The PDK used here is ASAP7 with modified .lib files: the timing, capacitance and power values were changed, while the .lef, .gds and wire RC files are unchanged. All results below are for the modified .lib, and differ from what the original PDK gives.

**src/rtl/program_loader_pkg.sv**
```systemverilog
// Shared constants and loader state encoding for the program-memory loader.
// These values match the ones used by the microcontroller core and PMem.
package program_loader_pkg;
  localparam int PMEM_DEPTH = 10;
  localparam int ADDR_W     = 8;
  localparam int INSTR_W    = 12;

  typedef enum logic [2:0] {
    ST_IDLE = 3'd0,
    ST_LO   = 3'd1,
    ST_HI   = 3'd2,
    ST_WR   = 3'd3,
    ST_CHK  = 3'd4,
    ST_DONE = 3'd5,
    ST_ERR  = 3'd6
  } state_e;

  // A count is legal only if it is in the range 1..PMEM_DEPTH.
  function automatic logic cnt_ok(input logic [7:0] n);
    return (n != 8'd0) && (n <= 8'(PMEM_DEPTH));
  endfunction
endpackage

```
**src/rtl/program_loader_if.sv**
```systemverilog
// Byte-stream input, PMem load port and status flags of the loader.
interface program_loader_if;
  import program_loader_pkg::*;

  logic               in_valid;
  logic [7:0]         in_data;
  logic               in_ready;
  logic               load_we;
  logic [ADDR_W-1:0]  load_addr;
  logic [INSTR_W-1:0] load_instr;
  logic               load_done;
  logic               load_err;
  logic               busy;

  modport slave (
    input  in_valid, in_data,
    output in_ready, load_we, load_addr, load_instr, load_done, load_err, busy
  );

  modport master (
    output in_valid, in_data,
    input  in_ready, load_we, load_addr, load_instr, load_done, load_err, busy
  );
endinterface

```
**src/rtl/program_loader_instr_assembler.sv**
```systemverilog
// Captures the LO byte, checks the HI nibble and keeps the running XOR checksum.
module program_loader_instr_assembler
  import program_loader_pkg::*;
(
  input  logic               clk,
  input  logic               rst,
  input  logic               cnt_take_i,
  input  logic               lo_take_i,
  input  logic               hi_take_i,
  input  logic [7:0]         byte_i,
  output logic [INSTR_W-1:0] word_o,
  output logic               hi_bad_o,
  output logic [7:0]         chk_o
);
  logic [7:0] lo_q, lo_d;
  logic [7:0] chk_q, chk_d;

  assign hi_bad_o = (byte_i[7:4] != 4'd0);
  // The word is formed from the HI byte still on the bus, so it is valid during the HI accept.
  assign word_o   = {byte_i[3:0], lo_q};
  assign chk_o    = chk_q;

  always_comb begin
    lo_d  = lo_q;
    chk_d = chk_q;
    if (cnt_take_i) begin
      chk_d = byte_i;
    end else if (lo_take_i) begin
      lo_d  = byte_i;
      chk_d = chk_q ^ byte_i;
    end else if (hi_take_i && !hi_bad_o) begin
      chk_d = chk_q ^ byte_i;
    end
  end

  always_ff @(posedge clk) begin
    if (!rst) begin
      lo_q  <= '0;
      chk_q <= '0;
    end else begin
      lo_q  <= lo_d;
      chk_q <= chk_d;
    end
  end
endmodule

```
**src/rtl/program_loader.sv**
```systemverilog
// Framed byte-stream loader: count, LO/HI instruction bytes, XOR checksum.
// Writes one 12-bit word per load_we strobe and flags done or error.
module program_loader
  import program_loader_pkg::*;
(
  input  logic             clk,
  input  logic             rst,
  input  logic             restart,
  program_loader_if.slave  lif
);
  state_e             state_q, state_d;
  logic [7:0]         cnt_q, cnt_d;
  logic [ADDR_W-1:0]  wr_addr_q, wr_addr_d;
  logic [ADDR_W-1:0]  load_addr_q, load_addr_d;
  logic [INSTR_W-1:0] load_instr_q, load_instr_d;

  logic               take, cnt_take, lo_take, hi_take, hi_bad, last_word;
  logic [INSTR_W-1:0] word;
  logic [7:0]         chk;

  assign take      = lif.in_valid && lif.in_ready;
  assign cnt_take  = take && (state_q == ST_IDLE) && cnt_ok(lif.in_data);
  assign lo_take   = take && (state_q == ST_LO);
  assign hi_take   = take && (state_q == ST_HI);
  assign last_word = (wr_addr_q == ADDR_W'(cnt_q - 8'd1));

  program_loader_instr_assembler u_asm (
    .clk        (clk),
    .rst        (rst),
    .cnt_take_i (cnt_take),
    .lo_take_i  (lo_take),
    .hi_take_i  (hi_take),
    .byte_i     (lif.in_data),
    .word_o     (word),
    .hi_bad_o   (hi_bad),
    .chk_o      (chk)
  );

  always_ff @(posedge clk) begin
    if (!rst) begin
      state_q      <= ST_IDLE;
      cnt_q        <= '0;
      wr_addr_q    <= '0;
      load_addr_q  <= '0;
      load_instr_q <= '0;
    end else begin
      state_q      <= state_d;
      cnt_q        <= cnt_d;
      wr_addr_q    <= wr_addr_d;
      load_addr_q  <= load_addr_d;
      load_instr_q <= load_instr_d;
    end
  end

  always_comb begin
    state_d      = state_q;
    cnt_d        = cnt_q;
    wr_addr_d    = wr_addr_q;
    load_addr_d  = load_addr_q;
    load_instr_d = load_instr_q;
    case (state_q)
      ST_IDLE: if (take) begin
        if (cnt_take) begin
          cnt_d     = lif.in_data;
          wr_addr_d = '0;
          state_d   = ST_LO;
        end else begin
          state_d   = ST_ERR;
        end
      end
      ST_LO:   if (take) state_d = ST_HI;
      // Write port values are latched here so they stay put after the strobe.
      ST_HI:   if (take) begin
        if (hi_bad) begin
          state_d      = ST_ERR;
        end else begin
          load_addr_d  = wr_addr_q;
          load_instr_d = word;
          state_d      = ST_WR;
        end
      end
      ST_WR: begin
        wr_addr_d = wr_addr_q + 1'b1;
        state_d   = last_word ? ST_CHK : ST_LO;
      end
      ST_CHK:  if (take) state_d = (lif.in_data == chk) ? ST_DONE : ST_ERR;
      ST_DONE, ST_ERR: if (restart) state_d = ST_IDLE;
      default: state_d = ST_IDLE;
    endcase
  end

  always_comb begin
    lif.in_ready  = rst && ((state_q == ST_IDLE) || (state_q == ST_LO) ||
                            (state_q == ST_HI)   || (state_q == ST_CHK));
    lif.load_we   = (state_q == ST_WR);
    lif.busy      = (state_q == ST_LO) || (state_q == ST_HI) ||
                    (state_q == ST_WR) || (state_q == ST_CHK);
    lif.load_done = (state_q == ST_DONE);
    lif.load_err  = (state_q == ST_ERR);
    lif.load_addr  = load_addr_q;
    lif.load_instr = load_instr_q;
  end
endmodule

```
**src/flat_wrapper.sv**
```systemverilog
// flat-port wrapper written by rule: the top's interface ports become plain ports
module program_loader_flat import program_loader_pkg::*;
  (clk, rst, restart, lif_in_valid, lif_in_data, lif_in_ready, lif_load_we, lif_load_addr, lif_load_instr, lif_load_done, lif_load_err, lif_busy);
  program_loader_if lif_i ();
  input  logic clk;
  input  logic rst;
  input  logic restart;
  input wire logic [$bits(lif_i.in_valid)-1:0] lif_in_valid;
  input wire logic [$bits(lif_i.in_data)-1:0] lif_in_data;
  output wire logic [$bits(lif_i.in_ready)-1:0] lif_in_ready;
  output wire logic [$bits(lif_i.load_we)-1:0] lif_load_we;
  output wire logic [$bits(lif_i.load_addr)-1:0] lif_load_addr;
  output wire logic [$bits(lif_i.load_instr)-1:0] lif_load_instr;
  output wire logic [$bits(lif_i.load_done)-1:0] lif_load_done;
  output wire logic [$bits(lif_i.load_err)-1:0] lif_load_err;
  output wire logic [$bits(lif_i.busy)-1:0] lif_busy;
  assign lif_i.in_valid = lif_in_valid;
  assign lif_i.in_data = lif_in_data;
  assign lif_in_ready = lif_i.in_ready;
  assign lif_load_we = lif_i.load_we;
  assign lif_load_addr = lif_i.load_addr;
  assign lif_load_instr = lif_i.load_instr;
  assign lif_load_done = lif_i.load_done;
  assign lif_load_err = lif_i.load_err;
  assign lif_busy = lif_i.busy;
  program_loader u_core (.clk(clk), .rst(rst), .restart(restart), .lif(lif_i));
endmodule
```
**config.mk**
```make
export PLATFORM = asap7
export DESIGN_NAME = program_loader_flat
export DESIGN_NICKNAME = d
export VERILOG_FILES = /design/src/rtl/program_loader_pkg.sv /design/src/rtl/program_loader_if.sv /design/src/rtl/program_loader_instr_assembler.sv /design/src/rtl/program_loader.sv /design/src/flat_wrapper.sv
export SDC_FILE = /design/constraint.sdc
export NUM_CORES = 1
export LEC_CHECK = 0
export ABC_AREA = 1
export BC_NLDM_LIB_FILES = /design/modified/asap7sc7p5t_AO_RVT_FF_nldm_211120.lib /design/modified/asap7sc7p5t_INVBUF_RVT_FF_nldm_220122.lib /design/modified/asap7sc7p5t_OA_RVT_FF_nldm_211120.lib /design/modified/asap7sc7p5t_SIMPLE_RVT_FF_nldm_211120.lib /design/modified/asap7sc7p5t_SEQ_RVT_FF_nldm_220123.lib
export BUFFER_PORTS_ARGS = -buffer_cell BUFx4_ASAP7_75t_R
export CORE_MARGIN = 1
export CORE_UTILIZATION = 30
export CORNER = BC
export DETAILED_ROUTE_END_ITERATION = 12
export GPL_TIMING_DRIVEN = 0
export MAX_ROUTING_LAYER = M5
export PLACE_DENSITY_LB_ADDON = 0.15
export SLEW_MARGIN = 20
export SYNTH_ARGS = -nofsm -noshare
export SYNTH_HDL_FRONTEND = slang
export SYNTH_SLANG_ARGS = --single-unit
```
**constraint.sdc**
```tcl
# times in ps, capacitances in fF
create_clock -name clk -period 270 [get_ports clk]
set_clock_uncertainty 15 [all_clocks]
set_input_delay 54 -clock clk [delete_from_list [all_inputs] [get_ports clk]]
set_output_delay 54 -clock clk [all_outputs]
set_load 0.5 [all_outputs]
```
**asap7_excerpts/config.mk**
```make
# Excerpt of asap7/config.mk
# The design's config.mk overrides what is set with ?=.
export DONT_USE_CELLS          = *x1p*_ASAP7* *xp*_ASAP7*
export DONT_USE_CELLS          += SDF* ICG*
export PLACE_DENSITY ?= 0.60
export MIN_ROUTING_LAYER       ?= M2
export MIN_CLK_ROUTING_LAYER   ?= M4
export MAX_ROUTING_LAYER       ?= M7
```
**asap7_excerpts/tech.lef**
```lef
# Excerpt of asap7/lef/asap7_tech_1x_201209.lef
LAYER M1
  TYPE ROUTING ;
  DIRECTION VERTICAL ;
  PITCH 0.036 ;
  WIDTH 0.018 ;
END M1
LAYER M2
  TYPE ROUTING ;
  DIRECTION HORIZONTAL ;
  WIDTH 0.018 ;
  PITCH 0.045 0.036 ;
END M2
LAYER M3
  TYPE ROUTING ;
  DIRECTION VERTICAL ;
  PITCH 0.036 ;
  WIDTH 0.018 ;
END M3
LAYER M4
  TYPE ROUTING ;
  DIRECTION HORIZONTAL ;
  PITCH 0.048 ;
  WIDTH 0.024 ;
END M4
LAYER M5
  TYPE ROUTING ;
  DIRECTION VERTICAL ;
  PITCH 0.048 ;
  WIDTH 0.024 ;
END M5
LAYER M6
  TYPE ROUTING ;
  DIRECTION HORIZONTAL ;
  PITCH 0.064 ;
  WIDTH 0.032 ;
END M6
LAYER M7
  TYPE ROUTING ;
  DIRECTION VERTICAL ;
  PITCH 0.064 ;
  WIDTH 0.032 ;
  TYPE ROUTING ;
  DIRECTION VERTICAL ;
END M7
# Excerpt of asap7/lef/asap7sc7p5t_28_R_1x_220121a.lef
SITE asap7sc7p5t
  CLASS CORE ;
  SIZE 0.054 BY 0.270 ;
END asap7sc7p5t
```
**asap7_excerpts/setRC.tcl**
```tcl
# Excerpt of asap7/setRC.tcl
# Resistance in kohm and capacitance in fF, per um of wire. Final timing uses extracted values instead.
set_layer_rc -layer M2 -resistance 4.62311E-02 -capacitance 1.84542E-01
set_layer_rc -layer M3 -resistance 3.63251E-02 -capacitance 1.53955E-01
set_layer_rc -layer M4 -resistance 2.03083E-02 -capacitance 1.89434E-01
set_layer_rc -layer M5 -resistance 1.93005E-02 -capacitance 1.71593E-01
set_layer_rc -layer M6 -resistance 1.18619E-02 -capacitance 1.76146E-01
set_layer_rc -layer M7 -resistance 1.25311E-02 -capacitance 1.47030E-01
set_wire_rc -signal -resistance 3.23151E-02 -capacitance 1.73323E-01
set_wire_rc -clock -resistance 5.13971E-02 -capacitance 1.44549E-01
```
**asap7_excerpts/modified/cells.lib**
```liberty
/* modified .lib: these are not the original PDK's values */
/* Excerpt of the modified library that the flow read. Cells: for some kinds of gate, the type with
   the most total area after synthesis of run 1. Some cells of the worst setup path after layout of
   run 1 are included. Some of that path's arcs have their delay table, with only the index points
   near the path's slews and loads. Further tables are examples, with their first few index points
   only. All files have the units and conditions of the first. Everything else is left out. */
/* /design/modified/asap7sc7p5t_AO_RVT_FF_nldm_211120.lib (modified) */
library (asap7sc7p5t_AO_RVT_FF_nldm_211120) {
  delay_model : table_lookup;
  capacitive_load_unit (1,ff);
  leakage_power_unit : "1pW";
  time_unit : "1ps";
  voltage_unit : "1V";
  nom_voltage : 0.77;
  lu_table_template (delay_template_7x7_x1) {
    variable_1 : input_net_transition;
    variable_2 : total_output_net_capacitance;
  }
  power_lut_template (power_template_7x7_x1) {
    variable_1 : input_transition_time;
    variable_2 : total_output_net_capacitance;
  }
  cell (AOI21x1_ASAP7_75t_R) {
    area : 0.11664;
    leakage_power () {
      value : 52.5152;
    }
    pin (Y) {
      direction : output;
      function : "(!A1 * !B) + (!A2 * !B)";
      max_capacitance : 23.04;
      timing () {
        related_pin : "A1";
        timing_sense : negative_unate;
        timing_type : combinational;
        cell_rise (delay_template_7x7_x1) {
          index_1 ("5, 10");
          index_2 ("0.36, 0.72, 1.44");
          values ( \
            "4.23738, 4.9731, 6.37491", \
            "4.90493, 5.72283, 7.14892" \
          );
        }
      }
      internal_power () {
        related_pin : "B";
        when : "(!A1 * !A2)";
        rise_power (power_template_7x7_x1) {
          index_1 ("5, 10");
          index_2 ("0.36, 0.72, 1.44");
          values ( \
            "0.383264, 0.388907, 0.394771", \
            "0.376814, 0.379945, 0.385467" \
          );
        }
      }
    }
    pin (A1) {
      direction : input;
      capacitance : 1.1902;
    }
    pin (A2) {
      direction : input;
      capacitance : 1.04618;
    }
    pin (B) {
      direction : input;
      capacitance : 1.19196;
    }
  }
}
/* /design/modified/asap7sc7p5t_INVBUF_RVT_FF_nldm_220122.lib (modified) */
library (asap7sc7p5t_INVBUF_RVT_FF_nldm_211120) {
  lu_table_template (delay_template_7x7_x1) {
    variable_1 : input_net_transition;
    variable_2 : total_output_net_capacitance;
  }
  cell (BUFx2_ASAP7_75t_R) {
    area : 0.0729;
    leakage_power () {
      value : 57.4059;
    }
    pin (Y) {
      direction : output;
      function : "A";
      max_capacitance : 92.16;
    }
    pin (A) {
      direction : input;
      capacitance : 0.652057;
    }
  }
  cell (BUFx6f_ASAP7_75t_R) {
    area : 0.1458;
    pin (Y) {
      direction : output;
      function : "A";
      max_capacitance : 184.32;
      timing () {
        related_pin : "A";
        timing_sense : positive_unate;
        timing_type : combinational;
        cell_rise (delay_template_7x7_x1) {
          index_1 ("5, 10, 20");
          index_2 ("5.76, 11.52, 23.04");
          values ( \
            "11.848, 14.5505, 19.5141", \
            "13.2897, 15.9687, 20.9303", \
            "15.6401, 18.3307, 23.3224" \
          );
        }
      }
    }
    pin (A) {
      direction : input;
      capacitance : 1.50647;
    }
  }
  cell (INVx1_ASAP7_75t_R) {
    area : 0.04374;
    leakage_power () {
      value : 29.6807;
    }
    pin (Y) {
      direction : output;
      function : "!A";
      max_capacitance : 46.08;
    }
    pin (A) {
      direction : input;
      capacitance : 0.957202;
    }
  }
  cell (INVx2_ASAP7_75t_R) {
    area : 0.05832;
    pin (Y) {
      direction : output;
      function : "!A";
      max_capacitance : 92.16;
      timing () {
        related_pin : "A";
        timing_sense : negative_unate;
        timing_type : combinational;
        cell_rise (delay_template_7x7_x1) {
          index_1 ("10, 20, 40");
          index_2 ("1.44, 2.88, 5.76, 11.52");
          values ( \
            "4.77086, 6.48225, 9.3711, 15.1726", \
            "6.2768, 8.5598, 12.0376, 17.8364", \
            "8.34328, 11.3628, 16.0817, 23.061" \
          );
        }
      }
    }
    pin (A) {
      direction : input;
      capacitance : 1.84863;
    }
  }
}
/* /design/modified/asap7sc7p5t_OA_RVT_FF_nldm_211120.lib (modified) */
library (asap7sc7p5t_OA_RVT_FF_nldm_211120) {
  lu_table_template (delay_template_7x7_x1) {
    variable_1 : input_net_transition;
    variable_2 : total_output_net_capacitance;
  }
  power_lut_template (power_template_7x7_x1) {
    variable_1 : input_transition_time;
    variable_2 : total_output_net_capacitance;
  }
  cell (OA21x2_ASAP7_75t_R) {
    area : 0.10206;
    leakage_power () {
      value : 88.7947;
    }
    pin (Y) {
      direction : output;
      function : "(A1 * B) + (A2 * B)";
      max_capacitance : 92.16;
      timing () {
        related_pin : "A1";
        timing_sense : positive_unate;
        timing_type : combinational;
        cell_rise (delay_template_7x7_x1) {
          index_1 ("5, 10, 20");
          index_2 ("1.44, 2.88");
          values ( \
            "13.5709, 15.7666", \
            "14.839, 17.0352", \
            "17.2702, 19.4438" \
          );
        }
      }
      internal_power () {
        related_pin : "B";
        when : "(!A1 * A2)";
        rise_power (power_template_7x7_x1) {
          index_1 ("5, 10");
          index_2 ("1.44, 2.88, 5.76");
          values ( \
            "0.424512, 0.444157, 0.466049", \
            "0.412977, 0.431318, 0.454374" \
          );
        }
      }
    }
    pin (A1) {
      direction : input;
      capacitance : 0.698743;
    }
    pin (A2) {
      direction : input;
      capacitance : 0.732794;
    }
    pin (B) {
      direction : input;
      capacitance : 0.719043;
    }
  }
}
/* /design/modified/asap7sc7p5t_SIMPLE_RVT_FF_nldm_211120.lib (modified) */
library (asap7sc7p5t_SIMPLE_RVT_FF_nldm_250407) {
  lu_table_template (delay_template_7x7) {
    variable_1 : input_net_transition;
    variable_2 : total_output_net_capacitance;
  }
  cell (AND3x1_ASAP7_75t_R) {
    area : 0.08748;
    cell_leakage_power : 58.6789;
    leakage_power () {
      value : 58.6789;
    }
    pin (Y) {
      direction : output;
      function : "(A * B * C)";
      max_capacitance : 46.08;
      timing () {
        related_pin : "A";
        timing_sense : positive_unate;
        timing_type : combinational;
        cell_rise (delay_template_7x7) {
          index_1 ("5, 10, 20");
          index_2 ("0.72, 1.44");
          values ( \
            "17.6378, 20.5044", \
            "19.044, 21.8946", \
            "21.8313, 24.6969" \
          );
        }
      }
    }
    pin (A) {
      direction : input;
      capacitance : 0.75132;
    }
    pin (B) {
      direction : input;
      capacitance : 0.704314;
    }
    pin (C) {
      direction : input;
      capacitance : 0.74223;
    }
  }
  cell (NAND2x1_ASAP7_75t_R) {
    area : 0.08748;
    cell_leakage_power : 62.0694;
    leakage_power () {
      value : 62.0694;
    }
    pin (Y) {
      direction : output;
      function : "(!A) + (!B)";
      max_capacitance : 46.08;
      timing () {
        related_pin : "A";
        timing_sense : negative_unate;
        timing_type : combinational;
        cell_rise (delay_template_7x7) {
          index_1 ("5, 10, 20");
          index_2 ("0.72, 1.44");
          values ( \
            "8.22024, 10.3426", \
            "9.95762, 12.0927", \
            "13.032, 15.5724" \
          );
        }
      }
    }
    pin (A) {
      direction : input;
      capacitance : 1.07898;
    }
    pin (B) {
      direction : input;
      capacitance : 1.08055;
    }
  }
  cell (NOR2x1_ASAP7_75t_R) {
    area : 0.08748;
    cell_leakage_power : 44.038;
    leakage_power () {
      value : 44.038;
    }
    pin (Y) {
      direction : output;
      function : "(!A * !B)";
      max_capacitance : 46.08;
      timing () {
        related_pin : "B";
        timing_sense : negative_unate;
        timing_type : combinational;
        cell_fall (delay_template_7x7) {
          index_1 ("10, 20, 40");
          index_2 ("0.72, 1.44, 2.88");
          values ( \
            "6.38437, 8.16509, 11.3213", \
            "7.92926, 10.2839, 14.0493", \
            "10.0046, 13.0652, 18.0067" \
          );
        }
      }
    }
    pin (A) {
      direction : input;
      capacitance : 1.03497;
    }
    pin (B) {
      direction : input;
      capacitance : 1.04898;
    }
  }
  cell (NOR2x2_ASAP7_75t_R) {
    area : 0.1458;
    pin (Y) {
      direction : output;
      function : "(!A * !B)";
      max_capacitance : 92.16;
      timing () {
        related_pin : "A";
        timing_sense : negative_unate;
        timing_type : combinational;
        cell_fall (delay_template_7x7) {
          index_1 ("10, 20");
          index_2 ("2.88, 5.76");
          values ( \
            "9.23805, 12.3724", \
            "11.718, 15.1991" \
          );
        }
      }
    }
    pin (A) {
      direction : input;
      capacitance : 2.00289;
    }
    pin (B) {
      direction : input;
      capacitance : 2.11525;
    }
  }
  cell (OR5x1_ASAP7_75t_R) {
    area : 0.11664;
    cell_leakage_power : 38.7212;
    leakage_power () {
      value : 38.7212;
    }
    pin (Y) {
      direction : output;
      function : "(A) + (B) + (C) + (D) + (E)";
      max_capacitance : 46.08;
      timing () {
        related_pin : "A";
        timing_sense : positive_unate;
        timing_type : combinational;
        cell_rise (delay_template_7x7) {
          index_1 ("5, 10, 20");
          index_2 ("0.72, 1.44");
          values ( \
            "13.1736, 15.5273", \
            "14.8429, 17.1963", \
            "17.6043, 19.9829" \
          );
        }
      }
    }
    pin (A) {
      direction : input;
      capacitance : 0.595707;
    }
    pin (B) {
      direction : input;
      capacitance : 0.548602;
    }
    pin (C) {
      direction : input;
      capacitance : 0.546498;
    }
    pin (D) {
      direction : input;
      capacitance : 0.546924;
    }
    pin (E) {
      direction : input;
      capacitance : 0.589731;
    }
  }
  cell (XOR2x2_ASAP7_75t_R) {
    area : 0.16038;
    cell_leakage_power : 146.68;
    leakage_power () {
      value : 146.68;
    }
    pin (Y) {
      direction : output;
      function : "(A * !B) + (!A * B)";
      max_capacitance : 92.16;
      timing () {
        related_pin : "A";
        timing_sense : non_unate;
        timing_type : combinational;
        cell_rise (delay_template_7x7) {
          index_1 ("5, 10");
          index_2 ("1.44, 2.88, 5.76");
          values ( \
            "18.3073, 20.3562, 23.8441", \
            "19.4702, 21.5224, 25.0095" \
          );
        }
      }
    }
    pin (A) {
      direction : input;
      capacitance : 1.0257;
    }
    pin (B) {
      direction : input;
      capacitance : 1.11419;
    }
  }
}
/* /design/modified/asap7sc7p5t_SEQ_RVT_FF_nldm_220123.lib (modified) */
library (asap7sc7p5t_SEQ_RVT_FF_nldm_220123) {
  lu_table_template (delay_template_7x7) {
    variable_1 : input_net_transition;
    variable_2 : total_output_net_capacitance;
  }
  power_lut_template (passive_power_template_7x1) {
    variable_1 : input_transition_time;
  }
  cell (DFFHQNx1_ASAP7_75t_R) {
    area : 0.2916;
    leakage_power () {
      value : 93.4328;
    }
    pin (QN) {
      direction : output;
      function : "IQN";
      max_capacitance : 46.08;
      timing () {
        related_pin : "CLK";
        timing_sense : non_unate;
        timing_type : rising_edge;
        cell_rise (delay_template_7x7) {
          index_1 ("20, 40");
          index_2 ("1.44, 2.88");
          values ( \
            "34.2167, 38.7367", \
            "37.2976, 41.816" \
          );
        }
      }
    }
    pin (CLK) {
      direction : input;
      capacitance : 0.642072;
      internal_power () {
        when : "(!D * !QN)";
        fall_power (passive_power_template_7x1) {
          index_1 ("5, 10, 20");
          values ( \
            "0.890524, 0.883336, 0.876938" \
          );
        }
      }
    }
    pin (D) {
      direction : input;
      capacitance : 0.76426;
    }
    ff (IQN,IQNN) {
      clocked_on : "CLK";
      next_state : "!D";
    }
  }
}
```
(results with the modified .lib)
### Cells and area after synthesis of run 1, for the excerpt's cell types

Instances and area
* DFFHQNx1: count 55, area of all instances 16.038 um2
* OA21x2: count 36, area of all instances 3.674 um2
* AOI21x1: count 29, area of all instances 3.383 um2
* INVx1: count 69, area of all instances 3.018 um2
* NOR2x1: count 30, area of all instances 2.624 um2
* NAND2x1: count 24, area of all instances 2.100 um2
* XOR2x2: count 12, area of all instances 1.925 um2
* BUFx2: count 16, area of all instances 1.166 um2
* AND3x1: count 11, area of all instances 0.962 um2
* BUFx6f: count 2, area of all instances 0.292 um2
* NOR2x2: count 1, area of all instances 0.146 um2
* OR5x1: count 1, area of all instances 0.117 um2
* INVx2: count 1, area of all instances 0.058 um2
* other types (16): count 80, area of all instances 9.564 um2
* all cells: count 367, area of all instances 45.067 um2

### Slew, load and delay along the final worst setup path of run 1

With extracted wires. A load is pins plus wire; the timer also models wire resistance, so a delay can differ from the table's value at that load.

* kind: register to output
* launch clock arrival: 43.7 ps

Arcs
* DFFHQNx1: timing arc CLK to QN, edge in and out rise to rise, wire delay to the input 0.0 ps, slew at the input 24.9 ps, output load 1.56 fF, cell delay 35.3 ps, arrival at the output 79.0 ps
* BUFx6f: timing arc A to Y, edge in and out rise to rise, wire delay to the input 0.1 ps, slew at the input 15.0 ps, output load 8.64 fF, cell delay 15.1 ps, arrival at the output 94.2 ps
* NOR2x2: timing arc A to Y, edge in and out rise to fall, wire delay to the input 1.1 ps, slew at the input 12.5 ps, output load 3.26 fF, cell delay 10.2 ps, arrival at the output 105.5 ps
* INVx2: timing arc A to Y, edge in and out fall to rise, wire delay to the input 0.2 ps, slew at the input 12.1 ps, output load 3.52 fF, cell delay 7.4 ps, arrival at the output 113.2 ps
* NOR2x1: timing arc B to Y, edge in and out rise to fall, wire delay to the input 0.2 ps, slew at the input 10.4 ps, output load 2.27 fF, cell delay 9.9 ps, arrival at the output 123.3 ps
* BUFx2: timing arc A to Y, edge in and out fall to fall, wire delay to the input 0.3 ps, slew at the input 17.3 ps, output load 12.62 fF, cell delay 27.8 ps, arrival at the output 151.4 ps
* BUFx4: timing arc A to Y, edge in and out fall to fall, wire delay to the input 2.7 ps, slew at the input 34.9 ps, output load 0.62 fF, cell delay 24.3 ps, arrival at the output 178.4 ps

* data arrival time: 178.5 ps
* required time: 201.0 ps
* setup slack: 22.5 ps

(results with the modified .lib)
==> reports/qor.yml, run 1 <==
cts_buffers: 5
setup_viol: 0
crit_fanout: 10
peakVddDrop_v: 0.00405
power.density_mw_per_mm2: 13700
critical_path_class: "reg -> out"
drc: 0
clock_sinks: 55
clock.fmax_mhz: 4040
hold_buffers: 0
nets: 421
die_width_um: 14.3
routabilityCongestion: 0.540
via_per_inst: 5.89
seqPwrFrac_pct: 54.6
async_flop_share_pct: 0
worstReg2RegStart: "u_core.state_q[0]"
r2r_cells: 10
antenna_left: 0
yosysMostFrequentCell: "INVx1"
min_path_cells: 3
routed-wl-m3_um: 469
cap_violations: 0
drt_iter0_markers: 16
worst_pin_slew_ps: 52.4
crit_arrival_ps: 178
vias: 2946
worstHoldStart: "lif_in_data[2]"
routed_wl_um: 896
track_usage_pct: 7.19
grt_overflow: 0
ys_warn_count: 1
total_leakage_power_nw: 24.4
synthFlopType: "DFFHQNx1"
cts_tree: "done"
p_int_mw: 0.514
required_ps: 201
p_sw_mw: 0.199
start_kind: "flip-flop"
row_count: 45
cts.htree.levels: 2
synth-seq-cells: 55
syn-num-nets: 379
r2r_end: "u_core.u_asm.chk_o[1]"
synth_area_leaders: "DFFHQNx1 (36%), OA21x2 (8.2%), AOI21x1 (7.5%)"
core-area_um2: 148
drive_gt1_share_pct: 32.2
p_sw_share_pct: 27.9
worst_hold_path_type: "in -> reg"
start_util_pct: 30.4
status: "finished, final reports clean"
finalSetupTns_ps: 0
wirelength_m2_um: 376
p_comb_share_pct: 17.8
areaGrowthSynthToFinish_pct: 15.5
portBuffers: 35
grt_pass1_vias: 2954
dieArea_um2: 203
seq_area_frac_synth_pct: 35.6
synth_top_cell_by_area: "DFFHQNx1"
hold_viol: 0
cts_buffer_depth: 2
ys_types: 29
place_inst: 492
wl_m4_um: 30
min_period_ps: 247
slew_headroom_pct: 83.6
synth_top_area_share_pct: 35.6
cts_setup_buffers: 0
synthesis.area_um2: 45.1
grt_max_degree: 19
diodes: 0
clkPwrFrac_pct: 27.6
postCtsResizedCells: 0
fin_hold_ws_ps: 11.9
avgSynthCellArea_um2: 0.123
rsz0062_at_grt: "no"
end_kind: "output port"
syn_inst: 367
yosys-top-cells-count: "INVx1 (69), DFFHQNx1 (55), OA21x2 (36), NOR2x1 (30)"
die_y_um: 14.3
clkLatencyLatePin_ps: 45
rrSetupSlack_ps: 52
hold_end: "u_core.u_asm.chk_o[2]"
first_pass_iters: 4
min_period_over_period_pct: 91.7
wl_per_cell_um: 1.79
hpwl_um: 697
stdcell_count: 500
drv_slew: 0
clkSlewWorstSetupHoldPaths_ps: 26
cts_root_buffer: "BUFx4"
grt_pass1_wl_mm: 1.44
pin_count: 37
==> flip-flops by register name (all words and copies together) (netlist names) <==
| name | cells |
|---|---|
| u_core.wr_addr_q | 8 |
| u_core.lif.load_instr | 12 |
| u_core.lif.load_addr | 8 |
| u_core.u_asm.chk_o | 8 |
| u_core.state_q | 3 |
| u_core.cnt_q | 8 |
| u_core.u_asm.lo_q | 8 |
==> cell families (layout without fill, tap and decap cells) <==
family,count (synthesis),in the layout,synth area share [%]
buf+inv,91,134,11.1
flops,55,55,35.6
simple gates,89,89,19.8
compound gates,115,115,27.4
xor+xnor,17,17,6.05
==> cell type report <==
class	instances	area, um2
buffer	21	1.92
clock buffer	5	0.510
clock inverter	3	0.262
fill	741	96.2
inverter	70	3.08
multi-input combinational	221	24.0
sequential	55	16.0
tap	90	2.62
timing repair buffer	35	3.57
==> per-stage QoR <==
stage / power, mW / setup WS, ps / util (%) / instance area, um2
final: 0.713 / 22.5 / 35.1 / 52.0
after global routing: 0.731 / 13.4 / 35.1 / 52.0
after CTS: 0.719 / 19.7 / 35.1 / 52.0
after detailed placement: 0.533 / 28.2 / 34.6 / 51.3
after global placement: 0.533 / 29.4 / 34.6 / 51.3
after floorplan: 0.508 / 54.7 / - / 45.1
==> per-layer routing <==
metal / share of wire, % / track usage, % / vias up
M7: 0 / - / -
M5: 2.1 / 1.39 / 0
M1: - / - / 1261
M4: 3.3 / 1.74 / 32
M6: 0 / - / 0
M3: 52 / 11.8 / 74
M2: 42 / 11.7 / 1579
==> power by group through the flow <==
stage | Sequential [mW] | Combinational [mW] | Clock [mW]
CTS | 0.389 | 0.128 | 0.201
finish | 0.389 | 0.127 | 0.197
floorplan | 0.404 | 0.104 | 0
global route | 0.390 | 0.133 | 0.209
detailed placement | 0.405 | 0.128 | 0
global placement | 0.405 | 0.128 | 0
==> worst max path at each step <==
stage                            from               endpoint  slack, ps
floorplan                         rst   u_core.u_asm.lo_q[4]         55
global placement       lif_in_data[4]  u_core.u_asm.chk_o[1]         29
detailed placement     lif_in_data[4]  u_core.u_asm.chk_o[1]         28
CTS                 u_core.state_q[0]            lif_load_we         20
global route        u_core.state_q[0]            lif_load_we         13
finish              u_core.state_q[0]            lif_load_we         23
==> layout by cell type (no fill, tap or decap), types with 2 or more instances in the layout <==
master / synthesis / final
AND3x1: 11 / 11
AOI22x1: 5 / 5
OAI21x1: 4 / 4
AO21x1: 29 / 29
OA211x2: 8 / 8
BUFx2: 16 / 16
AND4x1: 4 / 4
NAND2x2: 2 / 2
NOR3x1: 11 / 11
AND2x2: 3 / 3
DFFHQNx1: 55 / 55
AOI211x1: 2 / 2
NAND2x1: 24 / 24
AOI21x1: 29 / 29
BUFx6f: 2 / 2
INVx1: 69 / 69
OAI22x1: 2 / 2
XNOR2x2: 5 / 5
OA21x2: 36 / 36
BUFx4: 0 / 40
NOR2x1: 30 / 30
XOR2x2: 12 / 12
==> worst max-delay path, cell delays in order (launching register included) <==
cell and delay, ps:
DFFHQNx1 35, BUFx6f 15, NOR2x2 10, INVx2 7, NOR2x1 10, BUFx2 28
BUFx4 24
Note: power is estimated with default switching activity, not from simulation.
==> inputs of run 2 (changes only) <==
- GPL_TIMING_DRIVEN: 0 -> not set
(results with the modified .lib)
==> run 2 against run 1 <==
Effect of this change:
- wire length down 3.7%
- critical path depth down 2
- die area unchanged
- combinational power down 7%
- non-clock buffer count down 11
- maximum frequency down 1.6%
- first-iteration DRC count rose to 2.8 times the previous value
- total power up 14%
- global-route usage down 0.18 points
- critical endpoint unchanged
- largest cell class unchanged
==> reports/qor.yml, run 2 (synthesis results as in run 1) <==
dieArea_um2: 203
r2r_cells: 8
fin_hold_ws_ps: 13.4
hold_buffers: 0
cts_setup_buffers: 0
grt_overflow: 0
worst_hold_path_type: "in -> reg"
hold_end: "u_core.u_asm.chk_o[2]"
drt_iter0_markers: 45
critical_path_class: "reg -> out"
total_leakage_power_nw: 24.0
largest_register_ff_count: 12
min_path_cells: 3
crit_fanout: 9
core-area_um2: 148
clkLatencyLatePin_ps: 45
required_ps: 201
seqPwrFrac_pct: 48.5
antenna_left: 0
end_kind: "output port"
cap_violations: 0
routed_wl_um: 863
finalSetupTns_ps: 0
rsz0062_at_grt: "no"
worstReg2RegStart: "u_core.state_q[0]"
rrSetupSlack_ps: 31
vias: 2944
peakVddDrop_v: 0.00404
p_sw_mw: 0.196
portBuffers: 36
cp_num_buf_inv: 2
first_pass_iters: 3
via_per_inst: 6.02
cpLargestDelayFamily: "flip-flops"
power.density_mw_per_mm2: 15700
postCtsResizedCells: 0
diodes: 0
cts_tree: "done"
clkPwrFrac_pct: 37.0
die_y_um: 14.3
drc: 0
wl_per_cell_um: 1.76
clkSlewWorstSetupHoldPaths_ps: 25
start_kind: "flip-flop"
start_util_pct: 30.4
fillers: 747
clock.fmax_mhz: 3970
worstHoldStart: "lif_in_data[2]"
areaGrowthSynthToFinish_pct: 14.8
slew_headroom_pct: 75.6
grt_pass1_vias: 2961
crit_arrival_ps: 183
p_comb_share_pct: 14.5
pin_count: 37
drive_gt1_share_pct: 30.3
p_sw_share_pct: 24.2
worst_pin_slew_ps: 78.0
r2r_end: "u_core.u_asm.chk_o[6]"
die_width_um: 14.3
hpwl_um: 647
cts_buffer_depth: 2
grt_pass1_wl_mm: 1.40
final_cell_mix: "INVx1 (69), DFFHQNx1 (55), BUFx4 (41)"
clock_sinks: 55
track_usage_pct: 7.00
setup_viol: 0
cts_root_buffer: "BUFx4"
status: "finished, final reports clean"
grt_max_degree: 34
routabilityCongestion: 0.538
final_common_cell: "INVx1"
power.total_mw: 0.811
row_count: 45
hold_viol: 0
cts.htree.levels: 2
critPathMaxStageDelay_ps: 53
p_int_mw: 0.614
path_cells: "NOR2x2, INVx2, NOR2x1, BUFx4"
nets: 410
cp_slowest_cell: "DFFHQNx1"
min_period_ps: 252
min_period_over_period_pct: 93.2
drv_slew: 0
cts_buffers: 5
-- run 2: cell types whose count changed in the layout (fill, tap and decap cells not counted), moves of 2 or more --
cell / previous run / this run
BUFx2: 16 / 0
BUFx6f: 2 / 0
BUFx24: 0 / 2
BUFx3: 1 / 9
-- run 2: worst max path at each step --
stage | start | to | slack (ps) | cells after the start
after floorplan | rst | u_core.u_asm.lo_q[4] | 55 | 7
after global placement | lif_in_data[5] | u_core.u_asm.chk_o[1] | 24 | 8
after detailed placement | lif_in_data[5] | u_core.u_asm.chk_o[1] | 20 | 8
after CTS | u_core.state_q[0] | lif_load_we | 17 | 4
after global routing | u_core.state_q[0] | lif_load_we | 9 | 4
final | u_core.state_q[0] | lif_load_we | 18 | 4
-- run 2: power groups by stage --
stage | clock network [mW] | registers [mW] | logic, mW
finish | 0.300 | 0.393 | 0.118
floorplan | 0 | 0.404 | 0.104
global placement | 0 | 0.409 | 0.119
global route | 0.314 | 0.394 | 0.123
detailed placement | 0 | 0.409 | 0.119
CTS | 0.305 | 0.393 | 0.119
-- run 2: area by class of cell --
type / count / area (um2) / area share (%)
clock buffers: 7 / 1.39 / 2.68
clock inverters: 1 / 0.102 / 0.197
inverters: 70 / 3.08 / 5.95
well taps: 90 / 2.62 / 5.07
multi-input cells: 221 / 24.0 / 46.5
repair buffers: 45 / 4.46 / 8.63
flip-flops and latches: 55 / 16.0 / 31.0
-- run 2: worst min-delay path, cell delays in order --
cell and delay [ps]:
BUFx4 17, AOI22x1 6, AOI21x1 5
-- run 2: metal layers --
metal	wire (um)	track usage, %	up-vias
M1	-	-	1239
M2	378	11.9	1598
M3	430	10.9	72
M4	29	1.38	35
M5	24	1.95	0
M6	0	-	0
M7	0	-	-
-- run 2: through the flow --
stage,setup slack [ps],util (%),instance area [um2],cells
floorplan,54.7,-,45.1,367
global placement,23.9,33.9,50.2,481
detailed placement,20.0,33.9,50.2,481
CTS,16.6,34.9,51.7,489
global route,8.66,34.9,51.7,489
finish,18.4,34.9,51.7,489
